$ cat src/rtl/fifo_rd_stream_pkg.sv
// Shared encodings and default widths for the FIFO read-side stream adapter.
package fifo_rd_stream_pkg;

    typedef enum logic [1:0] {
        CNT_EMPTY = 2'd0,
        CNT_ONE   = 2'd1,
        CNT_TWO   = 2'd2
    } cnt_t;

    localparam int DSIZE_DEF = 8;
    localparam int CNTW_DEF  = 16;

endpackage

$ cat src/rtl/fifo_rd_stream.sv
// FIFO pop interface to registered valid/ready stream through a 2-entry buffer.
// Optional popped-word counter port rd_count enabled by FIFO_RD_STREAM_CNT_EN.
module fifo_rd_stream
    import fifo_rd_stream_pkg::*;
#(
    parameter int DSIZE = DSIZE_DEF
`ifdef FIFO_RD_STREAM_CNT_EN
    ,
    parameter int CNTW  = CNTW_DEF
`endif
) (
    input  logic             rclk,
    input  logic             rrst,
    input  logic             rempty,
    input  logic [DSIZE-1:0] rdata,
    output logic             rinc,
    input  logic             flush,
    output logic             m_valid,
    output logic [DSIZE-1:0] m_data,
    input  logic             m_ready
`ifdef FIFO_RD_STREAM_CNT_EN
    ,
    output logic [CNTW-1:0]  rd_count
`endif
);

    cnt_t             cnt, cnt_nxt;
    logic [DSIZE-1:0] buf0, buf1, buf0_nxt, buf1_nxt;
    logic             pop;

    // Pop decision uses only local state and FIFO flags; m_ready never reaches it.
    // Masked by rrst so no pop is signalled while the block is held in reset.
    assign rinc    = !rrst && !rempty && (cnt != CNT_TWO) && !flush;
    assign pop     = m_valid && m_ready;
    assign m_valid = (cnt != CNT_EMPTY);
    assign m_data  = buf0;

    always_ff @(posedge rclk or posedge rrst) begin
        if (rrst) begin
            cnt  <= CNT_EMPTY;
            buf0 <= '0;
            buf1 <= '0;
        end else begin
            cnt  <= cnt_nxt;
            buf0 <= buf0_nxt;
            buf1 <= buf1_nxt;
        end
    end

    always_comb begin
        cnt_nxt  = cnt;
        buf0_nxt = buf0;
        buf1_nxt = buf1;
        unique case (cnt)
            CNT_EMPTY: begin
                if (rinc) begin
                    cnt_nxt  = CNT_ONE;
                    buf0_nxt = rdata;
                end
            end
            CNT_ONE: begin
                if (rinc && !pop) begin
                    cnt_nxt  = CNT_TWO;
                    buf1_nxt = rdata;
                end else if (rinc && pop) begin
                    buf0_nxt = rdata;
                end else if (pop) begin
                    cnt_nxt  = CNT_EMPTY;
                end
            end
            CNT_TWO: begin
                if (pop) begin
                    cnt_nxt  = CNT_ONE;
                    buf0_nxt = buf1;
                end
            end
            default: cnt_nxt = CNT_EMPTY;
        endcase
        if (flush) begin
            cnt_nxt = CNT_EMPTY;
        end
    end

`ifdef FIFO_RD_STREAM_CNT_EN
    always_ff @(posedge rclk or posedge rrst) begin
        if (rrst) begin
            rd_count <= '0;
        end else if (rinc) begin
            rd_count <= rd_count + CNTW'(1);
        end
    end
`endif

endmodule

$ cat config.mk
export PLATFORM = ihp-sg13g2
export DESIGN_NAME = fifo_rd_stream
export DESIGN_NICKNAME = d
export VERILOG_FILES = /design/src/rtl/fifo_rd_stream_pkg.sv /design/src/rtl/fifo_rd_stream.sv
export SDC_FILE = /design/constraint.sdc
export NUM_CORES = 1
export LEC_CHECK = 0
export BUFFER_PORTS_ARGS = -buffer_cell sg13g2_buf_2
export CORE_AREA = 35 35 98 101
export CTS_BUF_LIST = sg13g2_buf_8
export DETAILED_ROUTE_END_ITERATION = 16
export DIE_AREA = 0 0 133 136
export PLACE_DENSITY = 0.66
export SKIP_LAST_GASP = 1
export SLEW_MARGIN = 20
export SYNTH_ARGS = -nofsm -noshare
export SYNTH_HDL_FRONTEND = slang
export SYNTH_SLANG_ARGS = --single-unit
$ cat constraint.sdc
create_clock -name rclk -period 1.95 [get_ports rclk]
set_input_delay 0.2925 -clock rclk [delete_from_list [all_inputs] [get_ports rclk]]
set_output_delay 0.2925 -clock rclk [all_outputs]
set_load 0.005 [all_outputs]
==> results of run 1 <==
[registers in the layout, summed over array words and instances (netlist names)]
register / count
m_data: 8
buf1: 8
cnt: 2
[power groups by stage]
| stage | sequential (W) | combinational (W) | clock [W] |
|---|---|---|---|
| 6_report | 0.000594 | 0.0000960 | 0.000288 |
| 5_1_grt | 0.000598 | 0.000109 | 0.000307 |
| 4_1_cts | 0.000595 | 0.000101 | 0.000293 |
| 3_5_place_dp | 0.000598 | 0.000100 | 0 |
| 3_3_place_gp | 0.000597 | 0.0000990 | 0 |
| 2_1_floorplan | 0.000594 | 0.0000509 | 0 |
[metrics by stage]
step	util [%]	hold slack (ns)	area, um^2
3_3_place_gp	46.1	0.290	1750
2_1_floorplan	-	0.285	1550
4_1_cts	49.5	0.297	1880
6_report	49.5	0.295	1880
5_1_grt	49.5	0.306	1880
3_5_place_dp	46.1	0.290	1750
[cells in the mapped netlist (all sizes together)]
library cell	count	area [um^2]
nor2	9	65.3
nand2b	4	41.7
or4	1	14.5
nor3	5	52.6
nor4	1	21.8
a221oi	8	116
buf	1	14.5
or2	2	20.0
inv	18	98.0
nor2b	2	21.8
a21oi	3	27.2
mux2	9	165
dfrbpq	18	882
nand2	2	14.5
[worst min-delay path by stage]
| stage | endpoint | slack [ns] | from |
|---|---|---|---|
| finish | m_data[2] | 0.30 | m_data[2] |
| global route | m_data[2] | 0.31 | m_data[2] |
| CTS | m_data[2] | 0.30 | m_data[2] |
| detailed placement | m_data[2] | 0.29 | m_data[2] |
| global placement | m_data[1] | 0.29 | m_data[1] |
| floorplan | m_data[0] | 0.28 | m_data[0] |
[worst max-delay path, stage by stage, from the launching register on]
cell      delay (ns)
dfrbpq_1        0.24
nor2b_2         0.17
nand2b_2        0.06
nor3_2          0.32
mux2_1          0.24
[metal layers]
metal	track usage, %	up-vias	share of wire [%]	wire, um
Metal1	-	354	-	-
Metal2	5.32	257	51	1520
Metal3	4.24	0	49	1460
Metal4	0	0	0	0
Metal5	0	-	0	0
[kinds of logic after synthesis]
| kind of cell | after synthesis |
|---|---|
| AO/OA/AOI/OAI | 11 |
| multiplexers | 9 |
| buffers and inverters | 19 |
| AND/OR/NAND/NOR | 26 |
| flip-flops | 18 |
[layout make-up]
cell class / count / area (um^2)
multi-input combinational: 46 / 561
inverter: 18 / 98.0
sequential: 18 / 882
fill: 232 / 1920
timing repair buffer: 24 / 214
clock inverter: 2 / 10.9
clock buffer: 5 / 118
==> summary.md, run 1 <==
| Metric | Value |
|---|---|
| Status | `finished clean` |
| CP endpoint | `buf1[2]` |
| Initial Utilization | `about two fifths` |
| Crit-path max FO | `8` |
| Setup violators final | `0` |
| Clock power frac | `a little under 30%` |
| CP startpoint | `cnt[0]` |
| Synthesized instance count | `83` |
| Vias | `between 600 and 700` |
| Worst r2r src | `cnt[0]` |
| Post-synthesis mux area share | `about a tenth` |
| NetSw | `0.000156 W` |
| Synth cell types | `19` |
| Grt total ovfl | `0` |
| Largest family of logic cells by synthesized area | `simple AND/OR/NAND/NOR gates` |
| Worst IR Drop VDD | `between 1.5 and 2 mV` |
| Period utilization | `between 50% and 60%` |
| Pre-CTS WS | `0.684 ns` |
| Fraction of layout cells with a size suffix above 1 | `29.2%` |
| Setup TNS | `0 ns` |
| Post-Synthesis Cell Area | `1550 um^2` |
| Worst skew pair latency | `between 0.1 and 0.15 ns` |
| Commonest cells after routing, fill and taps aside | `buf_2 (22), inv_1 (20), dfrbpq_1 (18), nor2_1 (9)` |
| Post-CTS sizing | `0` |
| Worst setup EP type | `register` |
| TritonRoute pass-1 iters | `3` |
| Vias in the first global route | `712` |
| CTS tree | `done` |
| Critical Path Start Type | `register` |
| Design Power | `0.000977 W` |
| CTS Buffer Depth | `2` |
| Pwr/cell area | `519 nW/um^2` |
| Internal power | `0.000821 W` |
| Core Area | `between 3000 and 4000 um^2` |
| # placed instances | `106` |
| FF+latch count, synth | `18` |
| Worst EP arrival | `1.17 ns` |
| Compound-Gate Fraction of Synth Area | `9.22%` |
| R2r setup slk | `0.79 ns` |
| Peak Freq | `~0.87 GHz` |
| Final Max Tran Viols | `0` |
| Sequential element share of the synthesized area | `56.7%` |
| Initial antenna violation count | `0` |
| Relative slew slack | `84.4%` |
| Max_cap viols | `0` |
| Antenna cell count | `0` |
| Worst slew pin tran | `0.391 ns` |
| Total detailed-routing wirelength | `2.98 mm` |
| Area delta synth->final | `21.1%` |
| Synth Area per Inst | `roughly 19 um^2` |
| Placement Rows | `16` |
| H-Tree Depth | `2` |
| Tap Cells | `0` |
| Largest net degree at the start of global routing | `9` |
| Crit path kind | `reg -> reg` |
| RSZ-0062 raised after global routing | `no` |
| Die ar. | `approximately 18000 um^2` |
| First-pass GRT wire length | `4.51 mm` |
| DP HPWL | `2.41 mm` |
| Pins over their fanout limit | `0` |
| Min Clock Period, post-route | `1.16 ns` |
| Residual DRC | `0` |
| IO Pins | `23` |
| Total GRT Usage | `between 2 and 2.5%` |
| Routed wire length per instance | `26.4 um` |
| Layout Cells excl Fill | `113` |
| Combinational power share | `9.8%` |
| CTS root buf | `buf_8` |
| Clock Skew | `0.00159 ns` |
| Number of clock sinks | `18` |
| Routability congestion estimate | `0.477` |
| Seq pwr share | `60.7%` |
| Total CTS buffers | `5` |
| Die W | `about 130 um` |
| Most common cell after layout, fill and taps aside | `buf_2` |
| Leak Pwr | `128 nW` |
| # Post-CTS Setup Buffers | `0` |
| Xor/xnor share of the synthesized area | `0%` |
| Ys Warns | `1` |
| Syn_nets | `96` |
| Hold Vio Cnt, Final | `0` |
| Reg2reg path depth | `4` |
| NumNets Final | `126` |
| Worst EP required | `1.97 ns` |
| Cells on Worst Hold Path | `2` |
| Sw Ratio | `16.0%` |
| Via density per instance | `5.41` |
| Number of port buffers | `22` |
| Final ANT Viol Nets | `0` |
| HP Class | `reg -> reg` |
| DRT iter0 DRCs | `23` |
| Clock-pin transition on the worst setup and hold timing paths | `0.02 ns` |
| Post-synthesis simple-gate area fraction | `16.2%` |
| Worst setup margin | `0.795 ns` |
| Die Ht | `136 um` |
| Hold Buf Count CTS | `0` |
| R2r endpoint | `buf1[2]` |
No activity file was read; power rests on OpenSTA's default activity.
==> run 2: changes to the inputs <==
--- a/config.mk
+++ b/config.mk
@@ -10,7 +10,7 @@
 export CTS_BUF_LIST = sg13g2_buf_8
 export DETAILED_ROUTE_END_ITERATION = 16
 export DIE_AREA = 0 0 133 136
-export PLACE_DENSITY = 0.66
+export PLACE_DENSITY = 0.69
 export SKIP_LAST_GASP = 1
 export SLEW_MARGIN = 20
 export SYNTH_ARGS = -nofsm -noshare
==> constraint.sdc (replaced) <==
create_clock -name rclk -period 1 [get_ports rclk]
set_input_delay 0.15 -clock rclk [delete_from_list [all_inputs] [get_ports rclk]]
set_output_delay 0.15 -clock rclk [all_outputs]
set_load 0.005 [all_outputs]
==> run 2 against run 1 <==
  * Fmax rose by 25%
  * Core utilization up 2.5 points
  * First-iteration DRC count fell by 4.3%
  * Cell area increased by 5.0%
  * Combinational power up 110%
  * Critical path depth grew 1
  * Via count is 8.5% higher
  * Wire length is 11% higher
  * Largest power group unchanged
  * Highest routed layer is now Metal4
==> summary.md, run 2 (synthesis results as in run 1) <==
| Metric | Value |
|---|---|
| Status | `finished clean (unchanged)` |
| Metal4 wire length | `35 um (was 0 um)` |
| First-pass GRT wire length | `4.96 mm (was 4.51 mm)` |
| Area delta synth->final | `27.2% (was 21.1%)` |
| Final ANT Viol Nets | `0 (unchanged)` |
| Commonest cells after routing, fill and taps aside | `buf_2 (26), inv_1 (20), dfrbpq_1 (16), nor2_1 (9) (was buf_2 (22), inv_1 (20), dfrbpq_1 (18), nor2_1 (9))` |
| Worst skew pair latency | `0.14 ns (about the same)` |
| CTS root buf | `buf_8 (unchanged)` |
| Leak Pwr | `125 nW (was 128 nW)` |
| DRT Metal2 WL | `1.73 mm (was 1.52 mm)` |
| Final Max Tran Viols | `0 (unchanged)` |
| Pins over their fanout limit | `0 (unchanged)` |
| Max_cap viols | `0 (unchanged)` |
| Largest net degree at the start of global routing | `9 (unchanged)` |
| Fraction of layout cells with a size suffix above 1 | `34.2% (was 29.2%)` |
| DP HPWL | `2.62 mm (was 2.41 mm)` |
| Sw Ratio | `16.6% (was 16.0%)` |
| Combinational power share | `10.6% (was 9.8%)` |
| Delay-heaviest family, CP | `simple AND/OR/NAND/NOR gates (unchanged)` |
| Die ar. | `18100 um^2 (unchanged)` |
| Vias | `663 (was 611)` |
| NumNets Final | `133 (was 126)` |
| Placement Rows | `16 (unchanged)` |
| Period utilization | `92.2% (was 59.2%)` |
| Residual DRC | `0 (unchanged)` |
| Grt total ovfl | `0 (unchanged)` |
| CP Cell Sequence | `nor2b_2 -> nand2b_2 -> nor3_2 -> buf_8 -> mux2_1 (was nor2b_2 -> nand2b_2 -> nor3_2 -> mux2_1)` |
| Pwr/cell area | `977 nW/um^2 (was 519 nW/um^2)` |
| Antenna cell count | `0 (unchanged)` |
| Min Clock Period, post-route | `0.922 ns (was 1.16 ns)` |
| Worst EP required | `1.02 ns (was 1.97 ns)` |
| Total GRT Usage | `2.63% (was 2.36%)` |
| CP peak stage delay | `0.21 ns (was 0.32 ns)` |
| CTS Buffer Depth | `2 (unchanged)` |
| Internal power | `0.00161 W (was 0.000821 W)` |
| NetSw | `0.000321 W (was 0.000156 W)` |
| Vias in the first global route | `733 (was 712)` |
| RSZ-0062 raised after global routing | `no (unchanged)` |
| Core Area | `3800 um^2 (unchanged)` |
| Setup violators final | `0 (unchanged)` |
| Worst IR Drop VDD | `3.35 mV (was 1.90 mV)` |
| Tap Cells | `0 (unchanged)` |
| Routed wl Metal3 | `1.54 mm (was 1.46 mm)` |
| Routability congestion estimate | `0.507 (was 0.477)` |
| Worst setup EP type | `register (unchanged)` |
| Worst Path Buf+Inv | `1 (was 0)` |
| Slowest cell on crit path | `dfrbpq_2 (was nor3_2)` |
| HP Class | `in -> reg (was reg -> reg)` |
| IO Pins | `23 (unchanged)` |
| Clock Skew | `0.000519 ns (was 0.00159 ns)` |
| Cell area after placement | `1840 um^2 (was 1750 um^2)` |
| DRT iter0 DRCs | `22 (was 23)` |
| Total detailed-routing wirelength | `3.30 mm (was 2.98 mm)` |
| Relative slew slack | `92.2% (was 84.4%)` |
| Die Ht | `136 um (unchanged)` |
| Crit path kind | `reg -> reg (unchanged)` |
| Setup TNS | `0 ns (unchanged)` |
| Peak Freq | `1.08 GHz (was 0.866 GHz)` |
| Critical Path Start Type | `register (unchanged)` |
| Routed wire length per instance | `27.5 um (was 26.4 um)` |
| Via density per instance | `5.53 (was 5.41)` |
| Seq pwr share | `59.9% (was 60.7%)` |
| Initial antenna violation count | `0 (unchanged)` |
| Worst EP arrival | `0.94 ns (was 1.17 ns)` |
| Worst slew pin tran | `0.197 ns (was 0.391 ns)` |
| Die W | `133 um (unchanged)` |
| Total CTS buffers | `5 (unchanged)` |
| H-Tree Depth | `2 (unchanged)` |
| Clock power frac | `29.5% (was 29.4%)` |
| Hold Buf Count CTS | `0 (unchanged)` |
| Number of port buffers | `22 (unchanged)` |
| Clock-pin transition on the worst setup and hold timing paths | `0.03 ns (was 0.02 ns)` |
| Finished Cell Area | `1980 um^2 (was 1880 um^2)` |
| Crit-path max FO | `8 (unchanged)` |
| Initial Utilization | `40.9% (unchanged)` |
| TritonRoute pass-1 iters | `4 (was 3)` |
| CTS tree | `done (unchanged)` |
| Most common cell after layout, fill and taps aside | `buf_2 (unchanged)` |
| Number of clock sinks | `18 (unchanged)` |
| Hold Vio Cnt, Final | `0 (unchanged)` |
run 2: final cells by class:
cell class                 count  area [um^2]
fill                         226         1830
sequential                    18          885
multi-input combinational     46          561
timing repair buffer          31          305
clock buffer                   5          118
inverter                      18         98.0
clock inverter                 2         10.9
run 2: repair_timing:
item / CTS / global route
setup buffers: 0 / 1
setup endpoints to repair: 0 / 10
endpoints found under the hold margin: 0 / 0
gates resized for setup: 0 / 2
run 2: metal layers:
metal / global-route usage [%] / share of wire (%) / vias to the layer above
Metal5: 0 / 0 / -
Metal4: 0 / 1.1 / 0
Metal3: 4.55 / 47 / 8
Metal2: 6.16 / 52 / 287
Metal1: - / - / 368
run 2: final timing paths:
path	end	slack [ns]	depth (start not counted)	startpoint
max	buf1[1]	0.08	5	cnt[0]
min	cnt[1]	0.19	2	m_ready
max reg2reg	buf1[1]	0.08	5	cnt[0]
min reg2reg	m_data[1]	0.30	2	m_data[1]
max in group asynchronous	m_data[5]	0.40	3	rrst
min in group asynchronous	cnt[1]	0.40	2	rrst
run 2: per-stage QoR:
stage          util (%)  hold slack (ns)  total power (W)  setup WS (ns)  instances
2_1_floorplan         -            0.203          0.00126         0.0208         83
3_3_place_gp       48.3            0.286          0.00136         0.0608        112
3_5_place_dp       48.3            0.289          0.00137         0.0265        112
4_1_cts            51.7            0.182          0.00195         0.0231        119
5_1_grt            52.0            0.186          0.00200         0.0130        120
6_report           52.0            0.187          0.00193         0.0781        120
run 2: power groups by stage:
stage	registers, W	logic [W]	clock network, W
floorplan	0.00116	0.0000993	0
global placement	0.00116	0.000203	0
detailed placement	0.00116	0.000210	0
CTS	0.00116	0.000211	0.000582
global route	0.00117	0.000229	0.000609
finish	0.00116	0.000204	0.000571
==> run 3: changes to the inputs <==
--- a/config.mk
+++ b/config.mk
@@ -5,12 +5,13 @@
 export SDC_FILE = /design/constraint.sdc
 export NUM_CORES = 1
 export LEC_CHECK = 0
+export ABC_AREA = 1
 export BUFFER_PORTS_ARGS = -buffer_cell sg13g2_buf_2
 export CORE_AREA = 35 35 98 101
 export CTS_BUF_LIST = sg13g2_buf_8
 export DETAILED_ROUTE_END_ITERATION = 16
 export DIE_AREA = 0 0 133 136
-export PLACE_DENSITY = 0.69
+export PLACE_DENSITY = 0.74
 export SKIP_LAST_GASP = 1
 export SLEW_MARGIN = 20
 export SYNTH_ARGS = -nofsm -noshare
==> run 3 against run 2 <==
  * Die area did not move
  * Setup slack worse by 0.0024 ns
  * Sequential share of layout area shrank 4.3 points
  * Clock power about the same
  * Fmax is 0.26% lower
  * Power rose by 9.7%
  * Count of clock-buffer cells in the layout is the same
  * Sequential power rose by 9%
  * Wire length up 12%
  * Core utilization up 5.5 points
  * First-iteration DRC count rose by 45%
  * Global-route usage up 0.28 points
  * Critical endpoint is now m_data[0]
  * Highest routed layer unchanged
==> summary.md, run 3 <==
| Metric | Value |
|---|---|
| Largest net degree at the start of global routing | `9 (unchanged)` |
| Worst EP required | `1.02 ns (about the same)` |
| Routed wire length per instance | `22.4 um (was 27.5 um)` |
| Routability congestion estimate | `0.480 (was 0.507)` |
| Finished Cell Area | `2190 um^2 (was 1980 um^2)` |
| R2r endpoint | `m_data[0] (was buf1[1])` |
| Crit-path max FO | `6 (was 8)` |
| Worst setup EP type | `register (unchanged)` |
| Sequential element share of the synthesized area | `50.9% (was 56.7%)` |
| Initial antenna violation count | `0 (unchanged)` |
| Cell area after placement | `2000 um^2 (was 1840 um^2)` |
| Leak Pwr | `113 nW (was 125 nW)` |
| Synth top cells by count | `nand2_1 (48), dfrbpq_1 (18), inv_1 (12), nand3_1 (12), o21ai_1 (9) (was dfrbpq_1 (18), inv_1 (18), nor2_1 (9), a221oi_1 (8), mux2_1 (8))` |
| Core Area | `3800 um^2 (unchanged)` |
| Most common cell after layout, fill and taps aside | `nand2_1 (was buf_2)` |
| Die Ht | `136 um (unchanged)` |
| Crit path kind | `reg -> reg (unchanged)` |
| Metal4 wire length | `26 um (was 35 um)` |
| TritonRoute pass-1 iters | `4 (unchanged)` |
| Synth Flop Type | `dfrbpq_1 (unchanged)` |
| CTS Buffer Depth | `2 (unchanged)` |
| NumNets Final | `178 (was 133)` |
| Final Max Tran Viols | `0 (unchanged)` |
| Grt total ovfl | `0 (unchanged)` |
| Reg2reg path depth | `6 (was 5)` |
| Commonest cells after routing, fill and taps aside | `nand2_1 (48), buf_2 (28), dfrbpq_1 (16), inv_1 (14), nand3_1 (12) (was buf_2 (26), inv_1 (20), dfrbpq_1 (16), nor2_1 (9))` |
| Area leader, netlist | `dfrbpq_1 (unchanged)` |
| DP HPWL | `2.93 mm (was 2.62 mm)` |
| Top-count cell post-synth | `nand2_1` |
| CTS tree | `done (unchanged)` |
| CP Cell Sequence | `inv_2 -> nor2_1 -> o21ai_1 -> buf_2 -> nand3_1 -> nand2_1 (was nor2b_2 -> nand2b_2 -> nor3_2 -> buf_8 -> mux2_1)` |
| Post-Synthesis Cell Area | `1730 um^2 (was 1550 um^2)` |
| Max_cap viols | `0 (unchanged)` |
| Synth cell types | `15 (was 19)` |
| CP peak stage delay | `0.20 ns (was 0.21 ns)` |
| H-Tree Depth | `2 (unchanged)` |
| FF+latch count, synth | `18 (unchanged)` |
| RSZ-0062 raised after global routing | `yes (was no)` |
| Hold Vio Cnt, Final | `0 (unchanged)` |
| Pwr/cell area | `970 nW/um^2 (was 977 nW/um^2)` |
| Setup violators final | `0 (unchanged)` |
| Antenna cell count | `0 (unchanged)` |
| HP Start | `rdata[4] (was m_ready)` |
| Clock-pin transition on the worst setup and hold timing paths | `0.03 ns (about the same)` |
| Status | `finished clean (unchanged)` |
| Residual DRC | `0 (unchanged)` |
| Fraction of layout cells with a size suffix above 1 | `27.3% (was 34.2%)` |
| Worst r2r src | `cnt[1] (was cnt[0])` |
| First-pass GRT wire length | `5.57 mm (was 4.96 mm)` |
| CTS root buf | `buf_8 (unchanged)` |
| Worst slew pin tran | `0.241 ns (was 0.197 ns)` |
| Ys Warns | `1 (unchanged)` |
| Relative slew slack | `90.4% (was 92.2%)` |
| Area delta synth->final | `26.3% (was 27.2%)` |
| Highest routed layer | `Metal4 (unchanged)` |
| Synth Area per Inst | `14.0 um^2 (was 18.7 um^2)` |
| Synthesized instance count | `124 (was 83)` |
| Reg area | `885 um^2 (unchanged)` |
| Tap Cells | `0 (unchanged)` |
| Total detailed-routing wirelength | `3.69 mm (was 3.30 mm)` |
| Worst EP arrival | `0.95 ns (was 0.94 ns)` |
| Fin util | `57.5% (was 52.0%)` |
| Hold Buf Count CTS | `0 (unchanged)` |
| Total GRT Usage | `2.91% (was 2.63%)` |
| Die W | `133 um (unchanged)` |
| Total CTS buffers | `5 (unchanged)` |
| Vias in the first global route | `923 (was 733)` |
| Routed wl Metal3 | `1.72 mm (was 1.54 mm)` |
| Peak Freq | `1.08 GHz (about the same)` |
| HP Class | `in -> reg (unchanged)` |
| Worst IR Drop VDD | `4.76 mV (was 3.35 mV)` |
| Die ar. | `18100 um^2 (unchanged)` |
| Clock Skew | `0.00250 ns (was 0.000519 ns)` |
| Final ANT Viol Nets | `0 (unchanged)` |
| Number of port buffers | `22 (unchanged)` |
| R2r setup slk | `0.08 ns (about the same)` |
| DRT Metal2 WL | `1.94 mm (was 1.73 mm)` |
| DRT iter0 DRCs | `32 (was 22)` |
| Placement Rows | `16 (unchanged)` |
| Period utilization | `92.4% (was 92.2%)` |
| Critical Path Start Type | `register (unchanged)` |
| Fillers | `215 (was 226)` |
| # placed instances | `154 (was 112)` |
| Number of clock sinks | `18 (unchanged)` |
| Worst skew pair latency | `0.14 ns (about the same)` |
| Min Clock Period, post-route | `0.924 ns (was 0.922 ns)` |
| IO Pins | `23 (unchanged)` |
| Hold EP | `buf1[4] (was cnt[1])` |
| Pins over their fanout limit | `0 (unchanged)` |
| Layout Cells excl Fill | `165 (was 120)` |
| Area fraction of the dominant cell type after synthesis | `50.9% (was 56.7%)` |
| Via density per instance | `5.38 (was 5.53)` |
| Cells on Worst Hold Path | `3 (was 2)` |
| Area of the multi-input gates | `724 um^2 (was 561 um^2)` |
| Syn_nets | `137 (was 96)` |
| Slowest cell on crit path | `dfrbpq_2 (unchanged)` |
| Vias | `888 (was 663)` |
| Synth top area cells | `dfrbpq_1 (51%), nand2_1 (20%), nand3_1 (6.3%) (was dfrbpq_1 (57%), mux2_1 (9.3%), a221oi_1 (7.5%))` |
| Initial Utilization | `45.5% (was 40.9%)` |
-- run 3: cell types whose count changed in the layout (fill, tap and decap cells not counted), sizes merged, moves of 9 or more --
cell   delta
mux2      -9
nand2    +49
nand3    +12
o21ai     +9
-- run 3: worst max-delay path by stage --
stage | start | endpoint | cells past startpoint
floorplan | cnt[0] | m_data[0] | 7
global placement | flush | buf1[5] | 7
detailed placement | cnt[0] | buf1[5] | 6
CTS | cnt[1] | m_data[1] | 6
global route | cnt[1] | m_data[1] | 6
finish | cnt[1] | m_data[0] | 6
-- run 3: cell type report --
class | count | area share, %
sequential | 18 | 40.5
multi-input combinational | 87 | 33.1
timing repair buffer | 39 | 16.7
clock buffer | 5 | 5.39
inverter | 14 | 3.82
clock inverter | 2 | 0.498
-- run 3: stage by stage --
| step | power [W] | setup WS (ns) | hold WS, ns | setup TNS, ns |
|---|---|---|---|---|
| after detailed placement | 0.00155 | 0.00834 | 0.277 | 0 |
| after CTS | 0.00214 | 0.0225 | 0.192 | 0 |
| after global placement | 0.00154 | 0.0350 | 0.277 | 0 |
| after global routing | 0.00221 | -0.0163 | 0.200 | -0.0345 |
| after floorplan | 0.00140 | 0.176 | 0.259 | 0 |
| final | 0.00212 | 0.0758 | 0.193 | 0 |
-- run 3: power by group --
group          internal [W]  switching (W)  total [W]
clock              0.000374       0.000200   0.000573
sequential          0.00121      0.0000558    0.00127
combinational      0.000131       0.000150   0.000281
-- run 3: cell families (layout without fill, tap and decap cells) --
family | after synthesis | count (layout) | synth area share [%]
flip-flops | 18 | 18 | 50.9
AND/OR/NAND/NOR | 78 | 78 | 36.9
AO/OA/AOI/OAI | 9 | 9 | 4.72
buffers and inverters | 19 | 60 | 7.44
-- run 3: per-layer routing --
layer	up-vias	GRT usage, %
Metal1	492	-
Metal2	386	7.05
Metal3	10	4.85
Metal4	0	0
Metal5	-	0
-- run 3: repair_timing --
action / 4_1_cts / 5_1_grt
setup buffers: 3 / 1
gates resized for setup: 2 / 5
setup endpoints to repair: 2 / 18
pin swaps: 0 / 2
-- run 3: critical path, delay by kind of cell, from the launching register on --
family	cells	cell delay [ns]
simple gates	3	0.20
compound gates	1	0.19
flops	1	0.20
buf+inv	2	0.22
